[config.mk]
export PLATFORM = asap7
export DESIGN_NAME = descrambler_ctrl
export DESIGN_NICKNAME = d
export VERILOG_FILES = /design/src/rtl/descrambler_ctrl.sv
export SDC_FILE = /design/constraint.sdc
export NUM_CORES = 1
export LEC_CHECK = 0
export BUFFER_PORTS_ARGS = -buffer_cell BUFx2_ASAP7_75t_R
export CORE_MARGIN = 1.5
export CORE_UTILIZATION = 60
export CORNER = TC
export CTS_CLUSTER_SIZE = 14
export DETAILED_ROUTE_END_ITERATION = 6
export GPL_TIMING_DRIVEN = 0
export PLACE_DENSITY_LB_ADDON = 0.1
export SYNTH_ARGS = -nofsm -noshare
export SYNTH_HDL_FRONTEND = slang
export SYNTH_SLANG_ARGS = --single-unit
export TNS_END_PERCENT = 20
[constraint.sdc]
# times in ps, capacitances in fF
create_clock -name i_clock -period 798 [get_ports i_clock]
set_input_delay 119.7 -clock i_clock [delete_from_list [all_inputs] [get_ports i_clock]]
set_output_delay 119.7 -clock i_clock [all_outputs]
set_load 2 [all_outputs]
[src/rtl/descrambler_ctrl.sv]
// descrambler_ctrl
//   Sequencing controller for the 58-bit self-synchronizing descrambler in
//   the 100GbE PCS receive path. It sits between block lock/lane deskew and
//   the decoder, and it has four jobs:
//     - gate the descrambler enable
//     - require a flush period after lock or after reconfiguration
//     - change bypass only at safe points
//     - produce the output-valid qualifier that lines up with the
//       descrambler's one-cycle registered output
//   It also counts invalid sync headers (00/11) seen while in service.
//
// Parameters
//   N_FLUSH         valid blocks pushed through before output is valid (1..255)
//   NB_ERR_CNT      width of the saturating sync-header error counter
//   TIMEOUT_CYCLES  flush watchdog limit in clock cycles (optional feature only)
//
// Ports
//   i_clock          clock
//   i_reset          synchronous, active-high reset
//   i_block_lock     block lock from the lock FSM (0 = lock lost)
//   i_valid          a block is on the datapath this cycle
//   i_sync_header    sync header of the current block
//   i_bypass_req     requested bypass configuration (level)
//   i_clr_cnt        clear the error counter (pulse)
//   o_desc_enable    descrambler enable/valid (combinational)
//   o_desc_bypass    descrambler bypass (registered)
//   o_valid          descrambler output block valid (registered)
//   o_state          current FSM state (0 WAIT_LOCK, 1 FLUSH, 2 RUN, 3 RECONF)
//   o_hdr_err_cnt    saturating count of invalid sync headers seen in RUN
//   o_flush_timeout  one-cycle pulse when the flush watchdog fires
//                    (present only with DESC_CTRL_FLUSH_TIMEOUT_EN)
//
// Optional feature
//   Define DESC_CTRL_FLUSH_TIMEOUT_EN to enable the FLUSH watchdog. With the
//   macro undefined, FLUSH waits indefinitely for valid blocks.

module descrambler_ctrl #(
    parameter int unsigned N_FLUSH        = 2,
    parameter int unsigned NB_ERR_CNT     = 16,
    parameter int unsigned TIMEOUT_CYCLES = 1024
) (
    input  logic                  i_clock,
    input  logic                  i_reset,
    input  logic                  i_block_lock,
    input  logic                  i_valid,
    input  logic [1:0]            i_sync_header,
    input  logic                  i_bypass_req,
    input  logic                  i_clr_cnt,
    output logic                  o_desc_enable,
    output logic                  o_desc_bypass,
    output logic                  o_valid,
    output logic [1:0]            o_state,
    output logic [NB_ERR_CNT-1:0] o_hdr_err_cnt
`ifdef DESC_CTRL_FLUSH_TIMEOUT_EN
   ,output logic                  o_flush_timeout
`endif
);

    typedef enum logic [1:0] {
        WAIT_LOCK = 2'd0,
        FLUSH     = 2'd1,
        RUN       = 2'd2,
        RECONF    = 2'd3
    } state_t;

    localparam logic [7:0] FLUSH_LAST = 8'(N_FLUSH - 1);

    state_t     state, state_nxt;
    logic [7:0] flush_cnt, flush_cnt_nxt;
    logic       bypass_nxt;
    logic       hdr_bad;

`ifdef DESC_CTRL_FLUSH_TIMEOUT_EN
    // Counts idle cycles up to TIMEOUT_CYCLES-1 only; the firing cycle is the
    // TIMEOUT_CYCLES-th idle one, so the counter never has to hold the limit.
    localparam int unsigned WD_W = (TIMEOUT_CYCLES > 1) ? $clog2(TIMEOUT_CYCLES) : 1;
    localparam logic [WD_W-1:0] WD_LAST = WD_W'(TIMEOUT_CYCLES - 1);

    logic [WD_W-1:0] wd_cnt, wd_cnt_nxt;
    logic            timeout_nxt;
`endif

    assign o_state = state;
    assign hdr_bad = (i_sync_header == 2'b00) || (i_sync_header == 2'b11);

    always_comb begin
        state_nxt     = state;
        flush_cnt_nxt = flush_cnt;
        bypass_nxt    = o_desc_bypass;
        o_desc_enable = 1'b0;
`ifdef DESC_CTRL_FLUSH_TIMEOUT_EN
        wd_cnt_nxt    = '0;
        timeout_nxt   = 1'b0;
`endif
        case (state)
            WAIT_LOCK: begin
                // Bypass follows the request while idle. The exit decision
                // uses the value already applied to the descrambler.
                bypass_nxt    = i_bypass_req;
                flush_cnt_nxt = '0;
                state_nxt     = o_desc_bypass ? RUN : FLUSH;
            end
            FLUSH: begin
                o_desc_enable = i_valid;
                if (i_valid) begin
                    if (flush_cnt == FLUSH_LAST) begin
                        state_nxt     = RUN;
                        flush_cnt_nxt = '0;
                    end else begin
                        flush_cnt_nxt = flush_cnt + 8'd1;
                    end
                end
`ifdef DESC_CTRL_FLUSH_TIMEOUT_EN
                else if (wd_cnt == WD_LAST) begin
                    state_nxt   = WAIT_LOCK;
                    timeout_nxt = 1'b1;
                end else begin
                    wd_cnt_nxt = wd_cnt + WD_W'(1);
                end
`endif
            end
            RUN: begin
                // The current block is still processed with the old bypass.
                o_desc_enable = i_valid;
                if (i_bypass_req != o_desc_bypass)
                    state_nxt = RECONF;
            end
            RECONF: begin
                bypass_nxt    = i_bypass_req;
                flush_cnt_nxt = '0;
                state_nxt     = i_bypass_req ? RUN : FLUSH;
            end
            default: state_nxt = WAIT_LOCK;
        endcase

        // Lock loss overrides every other transition.
        if (!i_block_lock) begin
            state_nxt     = WAIT_LOCK;
            flush_cnt_nxt = '0;
`ifdef DESC_CTRL_FLUSH_TIMEOUT_EN
            timeout_nxt   = 1'b0;
`endif
        end
    end

    always_ff @(posedge i_clock) begin
        if (i_reset) begin
            state         <= WAIT_LOCK;
            flush_cnt     <= '0;
            o_desc_bypass <= 1'b0;
            o_valid       <= 1'b0;
        end else begin
            state         <= state_nxt;
            flush_cnt     <= flush_cnt_nxt;
            o_desc_bypass <= bypass_nxt;
            // Aligns with the descrambler's registered output; a block in the
            // last RUN cycle is still reported when leaving RUN.
            o_valid       <= (state == RUN) && i_valid;
        end
    end

    always_ff @(posedge i_clock) begin
        if (i_reset || i_clr_cnt)
            o_hdr_err_cnt <= '0;
        else if ((state == RUN) && i_valid && hdr_bad && (o_hdr_err_cnt != '1))
            o_hdr_err_cnt <= o_hdr_err_cnt + NB_ERR_CNT'(1);
    end

`ifdef DESC_CTRL_FLUSH_TIMEOUT_EN
    always_ff @(posedge i_clock) begin
        if (i_reset) begin
            wd_cnt          <= '0;
            o_flush_timeout <= 1'b0;
        end else begin
            wd_cnt          <= wd_cnt_nxt;
            o_flush_timeout <= timeout_nxt;
        end
    end
`endif

endmodule

======== Word-level counts from Yosys, hierarchy flattened ========
Cells that the tools add are included.
word-level totals
  output and inout port bits .............. 21
  bits of input ports ..................... 8
  logic and storage cells ................. 41
  register bits ........................... 28
operators by class
  add/subtract/negate cells ............... 2
  reductions and logical operators ........ 13
  bitwise operators ....................... 1
  muxes and demuxes ....................... 10
  equality and inequality tests ........... 10
operator list
  operator               count
  $add 16x1->16 const B  1
  $mux 8                 2
  $ne 16x16->1 const B   1
  $pmux 8 s2             1
  $mux 2                 5
  $add 8x1->8 const B    1
  $eq 8x1->1 const B     1
  $pmux 2 s4             1
  $eq 2x2->1 const B     3
  $ne 2x2->1 const B     3
  $reduce_or 2->1        3
  $logic_not 2->1        2
  $logic_and 1x1->1      3
  $reduce_and 3->1       1
  $eq 2x1->1 const B     1
  $logic_or 1x1->1       2
  $reduce_and 2->1       1
  $reduce_bool 2->1      1
  $mux 1                 1
  $ne 1x1->1             1
  $not 1->1              1

======== Logic depth before layout (Yosys ltp) ========
Gate-level depths: netlist of run 1.
  depth in word-level cells ............... 4
  gate-level depth with buffers ........... 7
  depth with buffers taken out ............ 5

======== Worst setup path before layout of run 1 ========
OpenSTA, ideal clock, no wires.
  path kind ............................... in2reg
  start ................................... input i_sync_header[1]
  end ..................................... register o_hdr_err_cnt[15]
  setup slack ............................. 459.6 ps
  cell stages on the path ................. 6
  library setup time ...................... 20.8 ps
  required time ........................... 777.2 ps
  arrival time ............................ 317.6 ps
  cells stage by stage .................... XOR2x2 OR4x2 OR4x1 BUFx6f OR4x1 AOI21x1
on the way
  longest elaborated chain between the ends .. 4
ends and longest elaborated chain
  element                                               line  source
  from (decl)                                           46    input logic [1:0] i_sync_header,
  $eq 2x2->1 / $logic_not 2->1 (equally long branches)  84    assign hdr_bad = (i_sync_header == 2'b00) || (i_sync_header == 2'b11);
  $logic_or 1x1->1 (*)                                  84
  $logic_and 1x1->1 (*) (2 in a row)                    165   else if ((state == RUN) && i_valid && hdr_bad && (o_hdr_err_cnt != '1))
  to (signal assigned)                                  166   o_hdr_err_cnt <= o_hdr_err_cnt + NB_ERR_CNT'(1);
  to (decl)                                             53    output logic [NB_ERR_CNT-1:0] o_hdr_err_cnt
Mark *: on every way between the ends. The rest lies on a longest branch, timed or not.
A chain may end at the register's enable or synchronous reset.

======== Worst setup path after layout of run 1 ========
  start ................................... register state[1], in the netlist o_state[1]
  end ..................................... output o_desc_enable
on the way
  longest elaborated chain between the ends .. 3
ends and longest elaborated chain
  element                                          line  source
  from (decl)                                      68    state_t state, state_nxt;
  from (signal assigned)                           153   state <= state_nxt;
  $eq 2x2->1 / $eq 2x1->1 (equally long branches)  95    case (state)
  $reduce_or 2->1 (no line) (*)                    -
  $mux 1 (*)                                       95
  to (decl)                                        49    output logic o_desc_enable,
Marks and branches as above.

==> reports/metrics.cfg, run 1 <==
[grt]
use_m3_pct=12.8
use_m4_pct=2.71
gr-usage-m2_pct=11.9
overflow=0
track_usage_pct=6.01
busiest_layer=M3
grt_pass1_wl_microns=641
grt_max_degree=15
grt_pass1_vias=1556

[setup_path]
arrival_ps=233
critPathMaxFanout=10
r2r-start=o_hdr_err_cnt[0]
critPathLaunchType=flip-flop
ff2ff_path_depth=6
regToRegEndpoint=o_hdr_err_cnt[15]
ff2ff_setup_slack_ps=494
criticalPathCategory=flip-flop to output port
cp-end-kind=output port
critical_path_required_ps=678

[drt]
vias=1558
antenna_left=0
dr.pass1.iters=2
routed_via_density=6.44
drt-initial-drc-count=40
drc=0
routed_wl_microns=376
avgRoutedWirePerCell_microns=1.55

[flow_run]
drv_cap=0

[timing]
tightest_slew_ps=57.8
period_minus_slack_ps=352
whs_ps=56.0
setup_viol=0
drv_slew=0
hold_violations=0
finalCritPeriodShare_pct=44.1
skew_ps=5.16
relSlewSlack_pct=81.9
rsz0062_at_grt=no
max_freq_ghz=2.84
worst_slack_ps=446
setup_tns_ps=0

[power_and_ir_drop]
ir_drop_v=0.000953
p_leak_nw=23.0
powerDensity_nw_per_um2=2680
p_total_uw=66.6

[clocking]
ctsLongestPathBuffers=2
cts_setup_buffers=0
cts_tree=built
cts.repair.resized=0
cts_htree_levels=1
clk_latency_ps=52
ctsHoldBuffers=0
clk_pin_slew_worst_paths_ps=45
cts.sink_count=28
cts_root_buf=BUFx2
cts_buffers=3

[floorplanning]
die_w_microns=8.97
fp-row-count=21
core_sq_um=33.7
die_area_sq_um=80.5
die_h_microns=8.97
io_pins=29
initial_core_util_pct=63.5

[yosys]
ys_ff_latch=28
syn_nets=177
ys_warn_count=1
ys_seq_area_share_pct=38.2
syn_avg_cell_area_sq_um=0.127
syn-cell-area_sq_um=21.4
netlist_instances=169
synth.distinct_cells=28

[cells_and_area]
n_antenna_cell=0
multi_input_area_sq_um=11.6
nNetsFinal=210
finish.utilization_pct=73.9
layout-drive-gt1-share_pct=35.0
final_common_cell=BUFx2
fillers=173
syn2layout_area_growth_pct=16.3
ff_latch_area_sq_um=8.16
final_cell_mix=BUFx2, DFFHQNx1, INVx1, OR3x1, AND3x1

[placed_design]
port_buffers=28
routabilityCongestion=0.522
hpwlAfterDp_microns=303
dp_slack_ps=430

[hold_path]
min_to=o_hdr_err_cnt[15]
whs_path_depth=1
hp-class=flip-flop to flip-flop
min-delay-start=o_hdr_err_cnt[15]

[outcome]
status=complete, no violations

## final cells by class
cell class	count	area share [%]
multi-input combinational	111	46.7
clock buffer	3	0.879
timing repair buffer	28	8.21
inverter	26	4.75
tap	42	4.92
sequential	28	32.8
buffer	4	1.76
## cells by family after synthesis
family                 count (synthesis)  share of synthesized area [%]
flip-flops                            28                           38.2
XOR/XNOR                               8                           6.00
AO/OA/AOI/OAI                         32                           17.2
buffers and inverters                 30                           7.57
AND/OR/NAND/NOR                       71                           31.1
## sequential cells by signal (all words and copies together) (netlist names)
name	cells
o_hdr_err_cnt	16
flush_cnt	8
o_state	2
o_desc_bypass	1
o_valid	1
## worst max-delay path, cell delays in order, from the launching register on
cell	delay, ps
DFFHQNx1	57
BUFx2	35
XOR2x2	46
AND2x2	22
BUFx2	20
## per-stage QoR
| step | cell area [sq um] | cells |
|---|---|---|
| after floorplan | 21.4 | 169 |
| after global placement | 24.7 | 239 |
| after detailed placement | 24.7 | 239 |
| after CTS | 24.9 | 242 |
| after global routing | 24.9 | 242 |
| final | 24.9 | 242 |
## power by group
part / switching [mW] / internal, mW / total (mW)
combinational: 0.00461 / 0.00410 / 0.00873
sequential: 0.000396 / 0.0418 / 0.0422
clock: 0.0117 / 0.00396 / 0.0157
## cells in the mapped netlist (all sizes together)
cell    instances  area [sq um]
DFFHQN         28          8.16
INV            26          1.18
AND3           14          1.22
OR3            14          1.22
OAI21          10          1.17
OA211           9          1.05
AND2            7         0.612
OR2             7         0.642
OR4             7         0.729
AOI21           6         0.700
NAND2           6         0.525
AND4            5         0.510
NOR2            5         0.437
AO21            4         0.350
BUF             4         0.437
XNOR2           4         0.642
XOR2            4         0.642
AND5            3         0.350
OR5             2         0.233
AO22            1         0.131
AOI211          1         0.175
NOR3            1         0.160
OA21            1         0.102
## worst max path at each step
stage / from / to / slack, ps / cells after the start
floorplan: i_sync_header[1] / o_hdr_err_cnt[15] / 460 / 6
global placement: i_sync_header[0] / o_hdr_err_cnt[15] / 431 / 7
detailed placement: i_sync_header[0] / o_hdr_err_cnt[15] / 430 / 7
CTS: o_state[1] / o_desc_enable / 445 / 4
global route: o_state[1] / o_desc_enable / 436 / 4
finish: o_state[1] / o_desc_enable / 446 / 4
## routing by layer
layer	vias to the layer above	wire, microns
M7	-	0
M4	19	35
M1	650	-
M6	0	0
M5	0	12
M2	818	142
M3	71	186
Note: power is estimated with default switching activity, not from simulation.
==> inputs of run 2 (changes only) <==
- CORE_UTILIZATION: 60 -> 50
- clock period: 798 -> 298 ps (I/O delays scaled with it)
==> reports/metrics.cfg, run 2 (synthesized netlist as in run 1, its figures left out) <==
[timing]
period_minus_slack_ps=292
relSlewSlack_pct=81.9  ; -0.090 points
tightest_slew_ps=58.1  ; +0.288 ps
rsz0062_at_grt=no
setup_viol=0  ; unchanged
drv_slew=0  ; unchanged
max_freq_ghz=3.43
skew_ps=4.89  ; -0.269 ps
hold_violations=0  ; unchanged
finalCritPeriodShare_pct=97.9
worst_slack_ps=6.15  ; -440 ps

[clocking]
cts_tree=built
clk_latency_ps=52  ; about the same
cts.sink_count=28  ; unchanged
clk_pin_slew_worst_paths_ps=49  ; +3 ps
ctsLongestPathBuffers=2  ; unchanged
cts_root_buf=BUFx2
cts_htree_levels=1  ; unchanged
cts_buffers=3  ; unchanged
cts.repair.resized=0  ; unchanged

[cells_and_area]
ff_latch_area_sq_um=8.16  ; unchanged
finish.utilization_pct=62.8  ; -11 points
fillers=252  ; +46%
largest_reg_flops=16  ; unchanged
n_antenna_cell=0  ; unchanged
nNetsFinal=212  ; +0.95%
layout-drive-gt1-share_pct=36.0  ; +0.96 points
syn2layout_area_growth_pct=18.2
final_common_cell=BUFx2
largest_register=o_hdr_err_cnt
multi_input_area_sq_um=11.6  ; unchanged
final_cell_mix=BUFx2, DFFHQNx1, INVx1, OR3x1, AND3x1

[setup_path]
regToRegEndpoint=o_hdr_err_cnt[15]
r2r-start=o_hdr_err_cnt[1]
critical_path_required_ps=342  ; -336 ps
cp-end-kind=flip-flop
ff2ff_path_depth=6  ; unchanged
critPathMaxFanout=10  ; unchanged
ff2ff_setup_slack_ps=6  ; -488 ps
arrival_ps=336  ; +103 ps
critPathLaunchType=flip-flop
criticalPathCategory=flip-flop to flip-flop

[hold_path]
hp-class=input port to flip-flop
min_to=o_state[1]
min-delay-start=i_block_lock
whs_path_depth=2  ; +1

[drt]
vias=1627  ; +4.4%
dr.pass1.iters=4  ; +2
routed_wl_microns=392  ; +4.3%
drt-initial-drc-count=33  ; -18%
routed_via_density=6.53  ; +1.5%
drc=0  ; unchanged
antenna_left=0  ; unchanged
avgRoutedWirePerCell_microns=1.57  ; +1.3%

[grt]
grt_pass1_wl_microns=661  ; +3.1%
grt_max_degree=16  ; +1
grt_pass1_vias=1529  ; -1.7%
overflow=0  ; unchanged
track_usage_pct=5.46  ; -0.55 points

[placed_design]
routabilityCongestion=0.512  ; -1.9%
dp_slack_ps=-6.81  ; -436 ps
hpwlAfterDp_microns=312  ; +3.0%
port_buffers=28  ; unchanged

[floorplanning]
io_pins=29  ; unchanged
die_w_microns=9.54  ; +6.4%
initial_core_util_pct=53.2  ; -10 points
core_sq_um=40.2  ; +19%
fp-row-count=23  ; +9.5%
die_h_microns=9.54  ; +6.4%
die_area_sq_um=91.0  ; +13%

[power_and_ir_drop]
ir_drop_v=0.00235  ; +150%
p_leak_nw=23.6  ; +2.4%
p_total_uw=187  ; +180%
powerDensity_nw_per_um2=7380  ; +180%

[outcome]
status=complete, no violations

[flow_run]
drv_cap=0  ; unchanged

[run 2: cell types whose count changed in the layout (fill, tap and decap cells not counted), sizes merged]
cell,delta
BUF,+3
[run 2: metrics by stage]
step	hold slack, ps	cell area, sq um	setup TNS (ps)	cells
finish	6.38	25.3	0	249
global route	4.00	25.3	0	249
global placement	57.1	24.8	-3.59	243
floorplan	47.3	21.4	0	169
CTS	5.70	25.2	0	248
detailed placement	57.4	24.8	-6.81	243
[run 2: worst max-delay path by stage]
stage                startpoint           endpoint  slack, ps  cells after the start
6_report       o_hdr_err_cnt[1]  o_hdr_err_cnt[15]          6                      6
5_1_grt              o_state[0]  o_hdr_err_cnt[15]        0.3                      7
4_1_cts        o_hdr_err_cnt[1]  o_hdr_err_cnt[15]          4                      6
3_5_place_dp   o_hdr_err_cnt[0]  o_hdr_err_cnt[15]         -7                      6
3_3_place_gp   o_hdr_err_cnt[0]  o_hdr_err_cnt[15]         -4                      6
2_1_floorplan  o_hdr_err_cnt[0]  o_hdr_err_cnt[15]          8                      6
[run 2: final cells by class]
| class | instances | share of cell area, % |
|---|---|---|
| inverters | 26 | 4.67 |
| repair buffers | 30 | 8.77 |
| well taps | 46 | 5.31 |
| clock buffers | 4 | 1.33 |
| multi-input cells | 111 | 45.9 |
| flip-flops and latches | 28 | 32.3 |
| plain buffers | 4 | 1.73 |
[run 2: report_power, final]
part | leakage (nW) | internal (mW) | total (mW) | switching (mW)
registers | 6.14 | 0.112 | 0.113 | 0.00100
clock network | 0.341 | 0.0166 | 0.0504 | 0.0338
logic | 17.1 | 0.0110 | 0.0234 | 0.0124
total | 23.6 | 0.139 | 0.187 | 0.0471
[run 2: repair_timing]
action                     CTS  global route
setup buffers                1             1
setup endpoints to repair    1             1
hold buffers                 0             0
hold endpoints to repair     0             0
[run 2: worst max-delay path, cell delays in order, from the launching register on]
cell and delay (ps):
DFFHQNx1 67, OR3x1 44, OR4x1 45, OR4x1 46
BUFx6f 26, OR4x1 40, AOI21x1 13
[run 2: routing by layer]
layer / global-route usage (%) / vias to the layer above / share of wire (%) / wire (microns)
M3: 10.7 / 84 / 46 / 180
M2: 12.4 / 867 / 42 / 166
M4: 1.60 / 21 / 7.1 / 28
M1: - / 655 / - / -
M6: 0 / 0 / 0 / 0
M7: 0 / - / 0 / 0
M5: 1.80 / 0 / 4.1 / 16
